--- src/rtl/as2650_mem_pkg.sv ---
// Shared types and the arbitration helper for the AS2650 external SRAM arbiter.
// The arbitration helper also covers round-robin mode; as2650_mem_arbiter selects it with AS2650_ARB_ROUNDROBIN_EN.
package as2650_mem_pkg;

  localparam int WAIT_MAX = 7;
  localparam int CNT_W    = 3;

  typedef enum logic [1:0] {IDLE, SETUP, ACCESS, DONE} state_e;
  typedef enum logic {GNT_CPU, GNT_WB} grant_e;

  // Contention goes to whoever was not served last when rr_en is set, otherwise the CPU wins.
  function automatic grant_e pick_grant(input logic   cpu_req,
                                        input logic   wb_req,
                                        input logic   rr_en,
                                        input grant_e last_grant);
    if (cpu_req && wb_req && rr_en)
      return (last_grant == GNT_CPU) ? GNT_WB : GNT_CPU;
    return cpu_req ? GNT_CPU : GNT_WB;
  endfunction

endpackage

--- src/rtl/as2650_mem_arbiter.sv ---
// Shares one asynchronous SRAM port between the AS2650 CPU bus and the Caravel Wishbone slave.
// Each access runs IDLE -> SETUP -> ACCESS x (WAIT_STATES+1) -> DONE.
// Define AS2650_ARB_ROUNDROBIN_EN to alternate grants under contention; the default gives the CPU fixed priority.
module as2650_mem_arbiter
  import as2650_mem_pkg::*;
#(
  parameter int ADDR_W      = 15,
  parameter int WAIT_STATES = 1
) (
  input  logic              wb_clk_i,
  input  logic              wb_rst_i,
  input  logic              cpu_req,
  input  logic              cpu_we,
  input  logic [ADDR_W-1:0] cpu_addr,
  input  logic [7:0]        cpu_wdata,
  output logic [7:0]        cpu_rdata,
  output logic              cpu_ack,
  input  logic              wbs_cyc_i,
  input  logic              wbs_stb_i,
  input  logic              wbs_we_i,
  input  logic [3:0]        wbs_sel_i,
  input  logic [31:0]       wbs_adr_i,
  input  logic [31:0]       wbs_dat_i,
  output logic [31:0]       wbs_dat_o,
  output logic              wbs_ack_o,
  output logic [ADDR_W-1:0] mem_addr,
  output logic [7:0]        mem_wdata,
  input  logic [7:0]        mem_rdata,
  output logic              mem_ce_n,
  output logic              mem_oe_n,
  output logic              mem_we_n,
  output logic              mem_data_oeb
);

  generate
    if (WAIT_STATES < 0 || WAIT_STATES > WAIT_MAX) begin : g_bad_wait_states
      $error("as2650_mem_arbiter: WAIT_STATES must be within 0..7");
    end
  endgenerate

  state_e             state;
  grant_e             gnt;
  grant_e             next_gnt;
  logic               wb_req;
  logic               lat_we;
  logic               lat_be;
  logic [CNT_W-1:0]   wait_cnt;
  logic [7:0]         cpu_rd_q;
  logic [7:0]         wb_rd_q;
  logic               win_we;
  logic               win_be;
  logic [ADDR_W-1:0]  win_addr;
  logic [7:0]         win_wdata;

  // Only the low byte lane and the SRAM-sized part of the address exist on this port.
  wire unused_wb_bits = ^{wbs_sel_i[3:1], wbs_adr_i[31:ADDR_W], wbs_dat_i[31:8]};

  assign wb_req = wbs_cyc_i & wbs_stb_i;

`ifdef AS2650_ARB_ROUNDROBIN_EN
  grant_e last_grant;

  assign next_gnt = pick_grant(cpu_req, wb_req, 1'b1, last_grant);

  always_ff @(posedge wb_clk_i) begin
    if (wb_rst_i)
      last_grant <= GNT_WB;
    else if (state == IDLE && (cpu_req || wb_req))
      last_grant <= next_gnt;
  end
`else
  assign next_gnt = pick_grant(cpu_req, wb_req, 1'b0, GNT_WB);
`endif

  always_comb begin
    win_we    = wbs_we_i;
    win_be    = wbs_sel_i[0];
    win_addr  = wbs_adr_i[ADDR_W-1:0];
    win_wdata = wbs_dat_i[7:0];
    if (next_gnt == GNT_CPU) begin
      win_we    = cpu_we;
      win_be    = 1'b1;
      win_addr  = cpu_addr;
      win_wdata = cpu_wdata;
    end
  end

  assign cpu_rdata = cpu_rd_q;
  assign wbs_dat_o = {24'h0, wb_rd_q};

  // NOTE: all state and pad strobes update with <= so every branch sees the pre-edge values.
  always_ff @(posedge wb_clk_i) begin
    if (wb_rst_i) begin
      state        <= IDLE;
      gnt          <= GNT_WB;
      lat_we       <= 1'b0;
      lat_be       <= 1'b0;
      wait_cnt     <= '0;
      mem_addr     <= '0;
      mem_wdata    <= '0;
      mem_ce_n     <= 1'b1;
      mem_oe_n     <= 1'b1;
      mem_we_n     <= 1'b1;
      mem_data_oeb <= 1'b1;
      cpu_ack      <= 1'b0;
      wbs_ack_o    <= 1'b0;
      cpu_rd_q     <= '0;
      wb_rd_q      <= '0;
    end else begin
      cpu_ack   <= 1'b0;
      wbs_ack_o <= 1'b0;
      unique case (state)
        IDLE: begin
          mem_ce_n     <= 1'b1;
          mem_oe_n     <= 1'b1;
          mem_we_n     <= 1'b1;
          mem_data_oeb <= 1'b1;
          if (cpu_req || wb_req) begin
            gnt          <= next_gnt;
            lat_we       <= win_we;
            lat_be       <= win_be;
            mem_addr     <= win_addr;
            if (win_we)
              mem_wdata  <= win_wdata;
            mem_ce_n     <= 1'b0;
            mem_oe_n     <= win_we;
            mem_data_oeb <= ~win_we;
            state        <= SETUP;
          end
        end
        SETUP: begin
          wait_cnt <= CNT_W'(WAIT_STATES);
          // A Wishbone write with byte lane 0 disabled still runs the cycle, but never strobes the SRAM.
          mem_we_n <= ~(lat_we & lat_be);
          state    <= ACCESS;
        end
        ACCESS: begin
          if (wait_cnt == '0) begin
            mem_we_n <= 1'b1;
            mem_oe_n <= 1'b1;
            state    <= DONE;
            if (gnt == GNT_CPU) begin
              cpu_ack <= 1'b1;
              if (!lat_we)
                cpu_rd_q <= mem_rdata;
            end else begin
              wbs_ack_o <= 1'b1;
              if (!lat_we)
                wb_rd_q <= mem_rdata;
            end
          end else begin
            wait_cnt <= wait_cnt - 1'b1;
          end
        end
        DONE: begin
          // Chip enable is released one cycle after the write strobe for address hold.
          mem_ce_n     <= 1'b1;
          mem_data_oeb <= 1'b1;
          state        <= IDLE;
        end
      endcase
    end
  end

endmodule

--- config.mk ---
export PLATFORM = ihp-sg13g2
export DESIGN_NAME = as2650_mem_arbiter
export DESIGN_NICKNAME = d
export VERILOG_FILES = /design/src/rtl/as2650_mem_pkg.sv /design/src/rtl/as2650_mem_arbiter.sv
export SDC_FILE = /design/constraint.sdc
export NUM_CORES = 1
export LEC_CHECK = 0
export BUFFER_PORTS_ARGS = -buffer_cell sg13g2_buf_2
export CORE_MARGIN = 20
export CORE_UTILIZATION = 34
export CTS_BUF_LIST = sg13g2_buf_4 sg13g2_buf_8
export DETAILED_ROUTE_END_ITERATION = 16
export SLEW_MARGIN = 0
export SYNTH_ARGS = -nofsm -noshare
export SYNTH_HDL_FRONTEND = slang
export SYNTH_SLANG_ARGS = --single-unit
export TNS_END_PERCENT = 30
--- constraint.sdc ---
create_clock -name wb_clk_i -period 1.45 [get_ports wb_clk_i]
set_input_delay 0.29 -clock wb_clk_i [delete_from_list [all_inputs] [get_ports wb_clk_i]]
set_output_delay 0.29 -clock wb_clk_i [all_outputs]
set_load 0.05 [all_outputs]
; ---- After elaboration in Yosys (flattened, before gate mapping)
; Cells that the tools add are included.
[totals]
ff_bits = 53
latchBits = 0
ramBits = 0
mem_bits_ro = 0
inputBits = 106
out_inout_bits = 69
memories = 0
[classes]
n_addsub = 1
n_mul = 0
n_div = 0
order_cmp = 0
eq_ne = 6
shift = 0
muxes = 20
bitwise = 8
n_reduce_logical = 16
[op_table]
columns = cell, count
row1 = $mux W15, 1
row2 = $reduce_and A2 Y1, 5
row3 = $mux W1, 9
row4 = $mux W8, 1
row5 = $pmux W2 S4, 1
row6 = $reduce_and A4 Y1, 2
row7 = $ne A2 B2 Y1 const B, 3
row8 = $not A1 Y1, 6
row9 = $pmux W1 S2, 3
row10 = $pmux W3 S2, 1
row11 = $reduce_bool A2 Y1, 3
row12 = $eq A2 B2 Y1 const B, 2
row13 = $mux W2, 2
row14 = $logic_not A3 Y1, 1
row15 = $mux W3, 1
row16 = $pmux W1 S3, 1
row17 = $reduce_and A3 Y1, 1
row18 = $reduce_bool A3 Y1, 1
row19 = $reduce_or A3 Y1, 1
row20 = $sub A3 B1 Y3 const B, 1
row21 = $and A1 B1 Y1, 2
row22 = $eq A2 B1 Y1 const B, 1
row23 = $logic_not A2 Y1, 1
row24 = $logic_or A1 B1 Y1, 1

; ---- Longest topological paths before layout
; Gate-level depths: netlist (run 1).
[depth]
word_depth = 4
depth_mapped = 6

; ---- Worst setup path after synthesis (run 1)
; Ideal clock, no wire load.
[synth_path]
kind = register to register
start = register state[0]
end = register cpu_rd_q[0], in the netlist cpu_rdata[0]
arrival_time_ns = 1.048
t_required_ns = 1.328
slack_ns = 0.280
stages_incl_launch_ff = 5
path_buffers = 1
period_less_slack_ns = 1.170
cell_sequence = dfrbpq_1 buf_8 or4_2 nor4_2 mux2_1
[synth_via]
elab_chain_cells = 2
[synth_rtl]
columns = element, line_no
row1 = from (decl), as2650_mem_arbiter.sv:41  ; state_e state;
row2 = from (signal assigned), as2650_mem_arbiter.sv:94  ; state <= IDLE;
row3 = from (signal assigned), as2650_mem_arbiter.sv:128  ; state <= SETUP;
row4 = from (signal assigned), as2650_mem_arbiter.sv:135  ; state <= ACCESS;
row5 = $eq A2 B2 Y1, as2650_mem_arbiter.sv:112  ; unique case (state)
row6 = $reduce_and A4 Y1 (no source line), --
row7 = to (signal assigned), as2650_mem_arbiter.sv:145  ; cpu_rd_q <= mem_rdata;
row8 = to (decl), as2650_mem_arbiter.sv:48  ; logic [7:0] cpu_rd_q;
; Every way passes these cells.
; A chain may end at the register's enable or synchronous reset.

; ---- Worst setup path in the final report (run 1)
[layout_path]
start = register wait_cnt[0]
end = register wb_rd_q[6]
[layout_via]
elab_chain_cells = 2
[layout_rtl]
columns = element, line_no
row1 = from (decl), as2650_mem_arbiter.sv:47  ; logic [CNT_W-1:0] wait_cnt;
row2 = from (signal assigned), as2650_mem_arbiter.sv:132  ; wait_cnt <= CNT_W'(WAIT_STATES);
row3 = from (signal assigned), as2650_mem_arbiter.sv:152  ; wait_cnt <= wait_cnt - 1'b1;
row4 = $logic_not A3 Y1, as2650_mem_arbiter.sv:138  ; if (wait_cnt == '0) begin
row5 = $reduce_and A4 Y1 (no source line), --
row6 = to (signal assigned), as2650_mem_arbiter.sv:149  ; wb_rd_q <= mem_rdata;
row7 = to (decl), as2650_mem_arbiter.sv:49  ; logic [7:0] wb_rd_q;
; Every way passes these cells.

==> flow_metrics.env, run 1 <==
export IMPL_area_delta_synth_final_pct=28.9
export IMPL_io_buffers=106
export IMPL_slew_viol_final=0
export IMPL_dp_slack_ps=122
export IMPL_gp_congestion=0.563
export IMPL_yosysWarnings=1
export IMPL_core_mm2=0.0144
export IMPL_cts_resized_gates=0
export IMPL_post_drt_wl_per_cell_um=24.6
export IMPL_n_tap_cell=0
export IMPL_postCtsSetupBuffers=0
export IMPL_worst_pin_slew_ps=344
export IMPL_hold_start="wb_rst_i"
export IMPL_required_ps=1570
export IMPL_vdd_ir_drop_worst_uv=4120
export IMPL_timing_final_crit_share_pct=79.6
export IMPL_syn_inst=299
export IMPL_hold_path_end="lat_be"
export IMPL_cp_arrival_ps=1280
export IMPL_dp_hpwl_mm=9.75
export IMPL_drt_iter0_markers=113
export IMPL_worst_setup_path_start_kind="register"
export IMPL_final_common_cell="buf_2"
export IMPL_total_power_w=0.00373
export IMPL_finalSetupTns_ps=0
export IMPL_drv_fanout=0
export IMPL_std_cell_rows=31
export IMPL_finalClockSkew_ps=6.61
export IMPL_ant_nets=0
export IMPL_hold_violations=0
export IMPL_drv_cap=0
export IMPL_drive_gt1_share_pct=25.4
export IMPL_cp_end_kind="register"
export IMPL_final_cell_mix="buf_2, dfrbpq_1, tiehi, nor3_1, mux2_1"
export IMPL_ys_seq_elements=53
export IMPL_syn_area_mm2=0.00516
export IMPL_cts_tree="built"
export IMPL_num_vias=2402
export IMPL_clock_sinks=53
export IMPL_avgSynthCellArea_um2=17.2
export IMPL_cts_buffers=9
export IMPL_die_y_um=163
export IMPL_grt_antenna_before_repair=0
export IMPL_cp_max_fo=8
export IMPL_rsz0062_at_grt="false"
export IMPL_root_buffer="buf_4"
export IMPL_dpl_cell_count=465
export IMPL_outcome="complete, no violations"
export IMPL_final_nets=582
export IMPL_ios=175
export IMPL_htreeDepth=3
export IMPL_clk_latency_ps=240
export IMPL_clk_pin_slew_ps=50
export IMPL_die_w_um=163
export IMPL_drcViolationCount=0
export IMPL_hp_class="primary input to register"
export IMPL_fin_ws_ps=296
export IMPL_cts_hold_buf=0
export IMPL_ff2ff_path_depth=3
export IMPL_grt_first_pass_wirelength_mm=17.9
export IMPL_ys_seq_area_share_pct=50.4
export IMPL_power_leakage_nw=509
export IMPL_synthFlopType="dfrbpq_1"
export IMPL_firstDrtPassIters=4
export IMPL_n_antenna_cell=0
export IMPL_grt_max_degree=9
export IMPL_clock_path_buffers=2
export IMPL_synth_cell_types=30
export IMPL_routed_wl_mm=11.8
export IMPL_viasPerCell=5.04
export IMPL_hold_path_depth=2
export IMPL_criticalPathCategory="register to register"
export IMPL_start_util_pct=35.8
export IMPL_dieArea_mm2=0.0266
export IMPL_timing_rr_end="wb_rd_q[6]"
export IMPL_fmax_mhz=867
export IMPL_relSlewSlack_pct=86.3
export IMPL_setup_viol=0
export IMPL_pwr_density_cell_mw_per_mm2=562
export IMPL_grt_overflow=0
export IMPL_grt_usage_pct=6.12
export IMPL_r2r_setup_slack_ps=300
export IMPL_stdcell_count=477
export IMPL_grt_pass1_vias=2615
export IMPL_reg2reg_from="wait_cnt[0]"
export IMPL_finalCriticalPeriod_ps=1150
[synth_stat cells (all sizes together) (6+ instances only)]
cell type,number,share of area (%)
nor3,35,6.2
and3,8,2.0
mux2,32,11
nor2b,26,4.6
inv,13,1.4
a221oi,9,2.5
buf,46,7.6
dfrbpq,53,50
nand2b,10,1.8
nand2,9,1.3
a21oi,23,4.0
nor2,6,0.84
[final cells by class]
class                   instances  area (um2)
clock inverters                 3        16.3
clock buffers                   9         131
tie cells                      77         559
multi-input cells             185        2080
flip-flops and latches         53        2600
inverters                      13        70.8
repair buffers                137        1190
fillers                       896        7750
[layer usage]
metal / vias to the layer above / GRT usage [%] / share of wire, % / wire [um]
Metal1: 1327 / - / - / -
Metal2: 1052 / 16.1 / 56 / 6590
Metal3: 23 / 9.17 / 43 / 5050
Metal4: 0 / 0 / 0.98 / 115
Metal5: - / 0 / 0 / 0
[worst max-delay path, stage by stage (launching register included)]
cell and delay, ps:
dfrbpq_1 220, or4_2 310, or4_2 340, mux2_1 170
[how the worst max path moves through the flow]
stage,startpoint,endpoint,slack [ps],cells after the start
final,wait_cnt[0],wb_rd_q[6],300,3
after global routing,state[0],mem_wdata[6],200,5
after CTS,wait_cnt[0],wb_rd_q[6],280,3
after detailed placement,cpu_req,mem_wdata[6],120,5
after global placement,cpu_req,mem_wdata[5],150,5
after floorplan,state[0],cpu_rdata[0],280,4
[cell families after synthesis]
group | share of synthesized area (%)
xor+xnor | 0.281
compound gates | 8.23
simple gates | 20.6
flops | 50.4
buf+inv | 8.97
mux | 11.3
other cells | 0.281
[report_power, final]
group          total, W  switching [W]  internal, W
clock network  0.000541       0.000305     0.000235
logic          0.000945       0.000623     0.000322
registers       0.00225      0.0000630      0.00218
total           0.00373       0.000991      0.00274
[flip-flops by register name, summed over array words and instances (netlist names)]
name and cells:
mem_addr 15, lat_be 1, wb_rd_q 8, mem_we_n 1, mem_wdata 8, mem_ce_n 1
wbs_ack_o 1, mem_data_oeb 1, mem_oe_n 1, cpu_ack 1, wait_cnt 3, state 2
lat_we 1, cpu_rdata 8, gnt 1
[per-stage QoR]
stage / hold WS, ps / area (um2) / utilization, %
after detailed placement: 284 / 6500 / 45.1
after floorplan: 270 / 5700 / -
after global routing: 226 / 6640 / 46.1
after CTS: 242 / 6640 / 46.1
after global placement: 280 / 6500 / 45.1
final: 247 / 6640 / 46.1
(Power assumes the default switching activity.)
==> inputs of run 2 (changes only) <==
- ABC_AREA: not set -> 1
- PLACE_DENSITY: not set -> 0.66
- clock period: 1.45 -> 1 ns (I/O delays scaled with it)
==> flow_metrics.env, run 2 <==
export IMPL_die_y_um=160
export IMPL_final_cell_mix="buf_2, tiehi, dfrbpq_1, a21oi_1, nor2b_1"
export IMPL_yosysMostFrequentCell="dfrbpq_1"
export IMPL_worst_pin_slew_ps=181
export IMPL_drive_gt1_share_pct=28.2
export IMPL_cp_max_fo=8
export IMPL_cts_tree="built"
export IMPL_hold_path_end="lat_we"
export IMPL_critical_path_buf_inv_count=1
export IMPL_finalCriticalPeriod_ps=1020
export IMPL_fmax_mhz=982
export IMPL_timing_rr_end="cpu_rdata[6]"
export IMPL_top_register="mem_addr"
export IMPL_yosys_area_share_simple_pct=25.1
export IMPL_stdcell_count=539
export IMPL_pwr_density_cell_mw_per_mm2=793
export IMPL_worst_path_max_delay_cell="dfrbpq_2"
export IMPL_setup_viol=14
export IMPL_std_cell_rows=31
export IMPL_core_mm2=0.0141
export IMPL_ys_seq_elements=53
export IMPL_slew_viol_final=0
export IMPL_crit_chain="nor2_2 -> nand2_2 -> nor3_2 -> buf_8 -> nand2_2 -> nand2b_1 -> nor2b_2"
export IMPL_yosysTopAreaCellShare_pct=52.6
export IMPL_drt_iter0_markers=105
export IMPL_synth_comb_area_leader="simple AND/OR/NAND/NOR gates"
export IMPL_synth_cell_types=20
export IMPL_dpl_cell_count=521
export IMPL_post_drt_wl_per_cell_um=21.6
export IMPL_final_common_cell="buf_2"
export IMPL_grt_pass1_vias=2697
export IMPL_ant_nets=0
export IMPL_crit_top_cell="nand2_2"
export IMPL_clk_pin_slew_ps=50
export IMPL_area_delta_synth_final_pct=40.6
export IMPL_grt_usage_pct=6.14
export IMPL_hold_violations=0
export IMPL_criticalPathCategory="register to register"
export IMPL_finalClockSkew_ps=3.97
export IMPL_synth_commonest_cells="dfrbpq_1, a21oi_1, nor2b_1"
export IMPL_relSlewSlack_pct=92.8
export IMPL_num_vias=2557
export IMPL_max_stage_delay_ps=200
export IMPL_required_ps=1120
export IMPL_grt_max_degree=9
export IMPL_drv_cap=0
export IMPL_outcome="finished, violations left"
export IMPL_total_power_w=0.00550
export IMPL_cts_buffers=9
export IMPL_start_util_pct=35.1
export IMPL_drcViolationCount=0
export IMPL_synth_xor_area_share_pct=0
export IMPL_n_antenna_cell=0
export IMPL_hp_class="primary input to register"
export IMPL_crit_family="simple AND/OR/NAND/NOR gates"
export IMPL_fillers=866
export IMPL_placed_area_mm2=0.00670
export IMPL_n_tap_cell=0
export IMPL_rsz0062_at_grt="true"
export IMPL_synth_largest_area_cell="dfrbpq_1"
export IMPL_fin_ws_ps=-18.0
export IMPL_firstDrtPassIters=4
export IMPL_grt_overflow=0
export IMPL_synthFlopType="dfrbpq_1"
export IMPL_dp_hpwl_mm=9.78
export IMPL_clk_latency_ps=240
export IMPL_timing_final_crit_share_pct=102
export IMPL_routed_wl_mm=11.6
export IMPL_hold_path_depth=2
export IMPL_finalSetupTns_ps=-140
export IMPL_avgSynthCellArea_um2=14.8
export IMPL_synthMuxAreaShare_pct=0
export IMPL_cp_end_kind="register"
export IMPL_ys_seq_area_share_pct=52.6
export IMPL_root_buffer="buf_4"
export IMPL_ios=175
export IMPL_yosysWarnings=1
export IMPL_multi_input_area_mm2=0.00193
export IMPL_ff2ff_path_depth=7
export IMPL_syn_area_mm2=0.00493
export IMPL_vdd_ir_drop_worst_uv=7180
export IMPL_htreeDepth=3
export IMPL_holdWs_ps=147
export IMPL_viasPerCell=4.74
export IMPL_drv_fanout=0
export IMPL_grt_first_pass_wirelength_mm=17.7
export IMPL_worst_setup_path_start_kind="register"
export IMPL_reg2reg_from="wait_cnt[1]"
export IMPL_largest_reg_flops=15
export IMPL_gp_congestion=0.574
export IMPL_synth_compound_area_share_pct=13.3
export IMPL_final_nets=644
export IMPL_cp_arrival_ps=1140
export IMPL_hold_start="wb_rst_i"
export IMPL_stdcell_area_mm2=0.00694
export IMPL_clock_path_buffers=2
export IMPL_grt_antenna_before_repair=0
export IMPL_violations="negative setup slack"
export IMPL_clock_sinks=53
export IMPL_synthTopCellsByArea="dfrbpq_1, a21oi_1, nor2b_1"
export IMPL_die_w_um=160
export IMPL_syn_inst=334
export IMPL_r2r_setup_slack_ps=-20
export IMPL_power_leakage_nw=479
export IMPL_dieArea_mm2=0.0257
export IMPL_setup_worst_path_start="wait_cnt[1]"
export IMPL_io_buffers=106
export IMPL_regArea_mm2=0.00260
-- run 2: metal layers --
metal	vias to the layer above	wire length [um]	track usage [%]
Metal1	1438	-	-
Metal2	1075	6430	15.5
Metal3	44	5030	9.74
Metal4	0	194	0
Metal5	-	0	0
-- run 2: power breakdown --
group          total (W)  switching, W  internal (W)
logic            0.00145      0.000893      0.000556
registers        0.00324     0.0000832       0.00316
clock network   0.000807      0.000465      0.000341
-- run 2: how the worst max path moves through the flow --
stage | end | slack (ps) | cells past startpoint
3_3_place_gp | lat_be | -10 | 7
5_1_grt | cpu_rdata[6] | -100 | 8
3_5_place_dp | cpu_rdata[6] | -50 | 7
2_1_floorplan | cpu_rdata[3] | 10 | 8
4_1_cts | wb_rd_q[3] | -30 | 7
6_report | cpu_rdata[6] | -20 | 7
-- run 2: cells by family (layout without fill, tap and decap cells) --
logic type             after synthesis  count (layout)
AOI/OAI and AO/OA                   72              72
buffers and inverters               64             194
DFF                                 53              53
other                                2              77
and+or+nand+nor                    143             143
-- run 2: cell type report --
cell class	instances	share of cell area (%)
clock inverter	3	0.235
sequential	53	37.5
clock buffer	9	1.88
tie	77	8.06
multi-input combinational	215	27.9
inverter	22	1.78
timing repair buffer	160	22.7
-- run 2: repair_timing --
item                                    in CTS  in global routing
hold buffers                                 0                  0
endpoints found under the setup margin      19                 30
hold endpoints to repair                     0                  0
setup buffers                                4                  2
pin swaps                                    2                  2
gates resized for setup                      5                  8
-- run 2: worst reg2reg max path: stages, from the launching register on --
cell      delay, ps
dfrbpq_2        200
nor2_2           90
nand2_2          70
nor3_2          150
buf_8           130
nand2_2         110
nand2b_1         70
nor2b_2         110
-- run 2: metrics by stage --
| stage | utilization [%] | setup WS, ps |
|---|---|---|
| detailed placement | 47.7 | -52.9 |
| global placement | 47.7 | -9.55 |
| floorplan | - | 12.1 |
| global route | 49.3 | -101 |
| finish | 49.3 | -18.0 |
| CTS | 49.0 | -28.6 |
==> inputs of run 3 (changes only) <==
- HOLD_SLACK_MARGIN: not set -> 0.12
- PLACE_DENSITY: 0.66 -> not set
- clock period: 1 -> 0.99 ns (I/O delays scaled with it)
==> flow_metrics.env, run 3 (synthesis results as in run 2) <==
export IMPL_finalCriticalPeriod_ps=954
export IMPL_outcome="complete, no violations"
export IMPL_drv_cap=0
export IMPL_post_drt_wl_per_cell_um=21.2
export IMPL_grt_max_degree=9
export IMPL_ios=175
export IMPL_io_buffers=106
export IMPL_htreeDepth=3
export IMPL_cts_buffers=9
export IMPL_wl_metal4_um=129
export IMPL_grt_antenna_before_repair=0
export IMPL_finalSetupTns_ps=0
export IMPL_root_buffer="buf_4"
export IMPL_rsz0062_at_grt="true"
export IMPL_start_util_pct=35.1
export IMPL_slew_viol_final=0
export IMPL_pwr_density_cell_mw_per_mm2=803
export IMPL_final_nets=637
export IMPL_dieArea_mm2=0.0257
export IMPL_n_tap_cell=0
export IMPL_cts_tree="built"
export IMPL_stdcell_count=532
export IMPL_cp_max_fo=8
export IMPL_finalClockSkew_ps=6.72
export IMPL_ant_nets=0
export IMPL_cp_end_kind="register"
export IMPL_power_leakage_nw=478
export IMPL_drcViolationCount=0
export IMPL_timing_final_crit_share_pct=96.4
export IMPL_dp_hpwl_mm=9.44
export IMPL_n_antenna_cell=0
export IMPL_clock_sinks=53
export IMPL_drt_metal2_wl_mm=6.02
export IMPL_grt_first_pass_wirelength_mm=17.2
export IMPL_die_w_um=160
export IMPL_grt_pass1_vias=2650
export IMPL_final_common_cell="buf_2"
export IMPL_required_ps=1110
export IMPL_hold_violations=0
export IMPL_r2r_setup_slack_ps=40
export IMPL_area_delta_synth_final_pct=39.3
export IMPL_worst_setup_path_start_kind="register"
export IMPL_largest_reg_flops=15
export IMPL_core_mm2=0.0141
export IMPL_final_cell_mix="buf_2, tiehi, a21oi_1, dfrbpq_1, nor2b_1"
export IMPL_firstDrtPassIters=4
export IMPL_gp_congestion=0.571
export IMPL_relSlewSlack_pct=93.0
export IMPL_worst_pin_slew_ps=174
export IMPL_std_cell_rows=31
export IMPL_grt_usage_pct=5.94
export IMPL_setup_viol=0
export IMPL_fmax_mhz=1050
export IMPL_clk_pin_slew_ps=50
export IMPL_regArea_mm2=0.00260
export IMPL_clock_path_buffers=2
export IMPL_routed_wl_mm=11.3
export IMPL_hp_class="primary input to register"
export IMPL_cp_arrival_ps=1070
export IMPL_num_vias=2510
export IMPL_top_register="mem_addr"
export IMPL_drive_gt1_share_pct=29.9
export IMPL_dpl_cell_count=514
export IMPL_vdd_ir_drop_worst_uv=6240
export IMPL_clk_latency_ps=240
export IMPL_multi_input_area_mm2=0.00195
export IMPL_viasPerCell=4.72
export IMPL_criticalPathCategory="register to register"
export IMPL_drv_fanout=0
export IMPL_drt_iter0_markers=93
export IMPL_die_y_um=160
export IMPL_fillers=878
export IMPL_metal3_length_mm=5.15
export IMPL_grt_overflow=0
run 3: changes by cell type in the layout (fill, tap and decap cells not counted), moves of 2 or more:
cell      previous run  this run
buf_1               34        24
buf_4               11        13
buf_2              112       116
buf_8               12         8
dfrbpq_1            52        50
dfrbpq_2             1         3
run 3: worst max-delay path, stage by stage (launching register included):
cell and delay (ps):
dfrbpq_2 200, inv_1 50, nand2_1 90, nor2_2 120
buf_8 100, nand2_2 60, buf_8 100, nor2b_1 70
nor3_2 50
run 3: metal layers:
layer   part of all wire (%)  global-route usage, %  up-vias
Metal1                     -                      -     1424
Metal2                    53                   14.4     1061
Metal3                    46                   9.88       25
Metal4                   1.1                      0        0
Metal5                     0                      0        -
run 3: repair_timing:
| action | in CTS | in global routing |
|---|---|---|
| pin swaps | 0 | 1 |
| resized for setup | 3 | 21 |
| hold endpoints to repair | 0 | 1 |
| endpoints found under the setup margin | 18 | 44 |
| setup buffers | 0 | 5 |
| hold buffers | 0 | 1 |
run 3: cell type report:
class | count | share of cell area (%)
Clock buffer | 9 | 1.90
Clock inverter | 3 | 0.238
Inverter | 22 | 1.85
Multi-Input combinational cell | 215 | 28.4
Sequential cell | 53 | 37.9
Tie cell | 77 | 8.13
Timing Repair Buffer | 153 | 21.7
run 3: metrics by stage:
stage | area, um2 | hold WS [ps] | util, % | setup WS (ps) | power [W]
6_report | 6870 | 156 | 48.9 | 35.9 | 0.00552
2_1_floorplan | 5480 | 277 | - | 2.06 | 0.00421
5_1_grt | 6870 | 147 | 48.9 | -39.2 | 0.00577
3_5_place_dp | 6570 | 282 | 46.7 | -40.5 | 0.00467
4_1_cts | 6730 | 129 | 47.9 | 0.816 | 0.00548
3_3_place_gp | 6570 | 275 | 46.7 | -13.9 | 0.00465
run 3: path summary, 6_finish.rpt:
path,from,to,depth (start not counted)
min reg2reg,mem_wdata[3],mem_wdata[3],2
max,state[0],mem_wdata[2],8
min,wbs_sel_i[0],lat_be,3
max reg2reg,state[0],mem_wdata[2],8
run 3: power by group:
group	switching, W	total [W]	internal, W
Sequential	0.0000847	0.00328	0.00320
Clock	0.000467	0.000812	0.000345
Combinational	0.000894	0.00142	0.000528
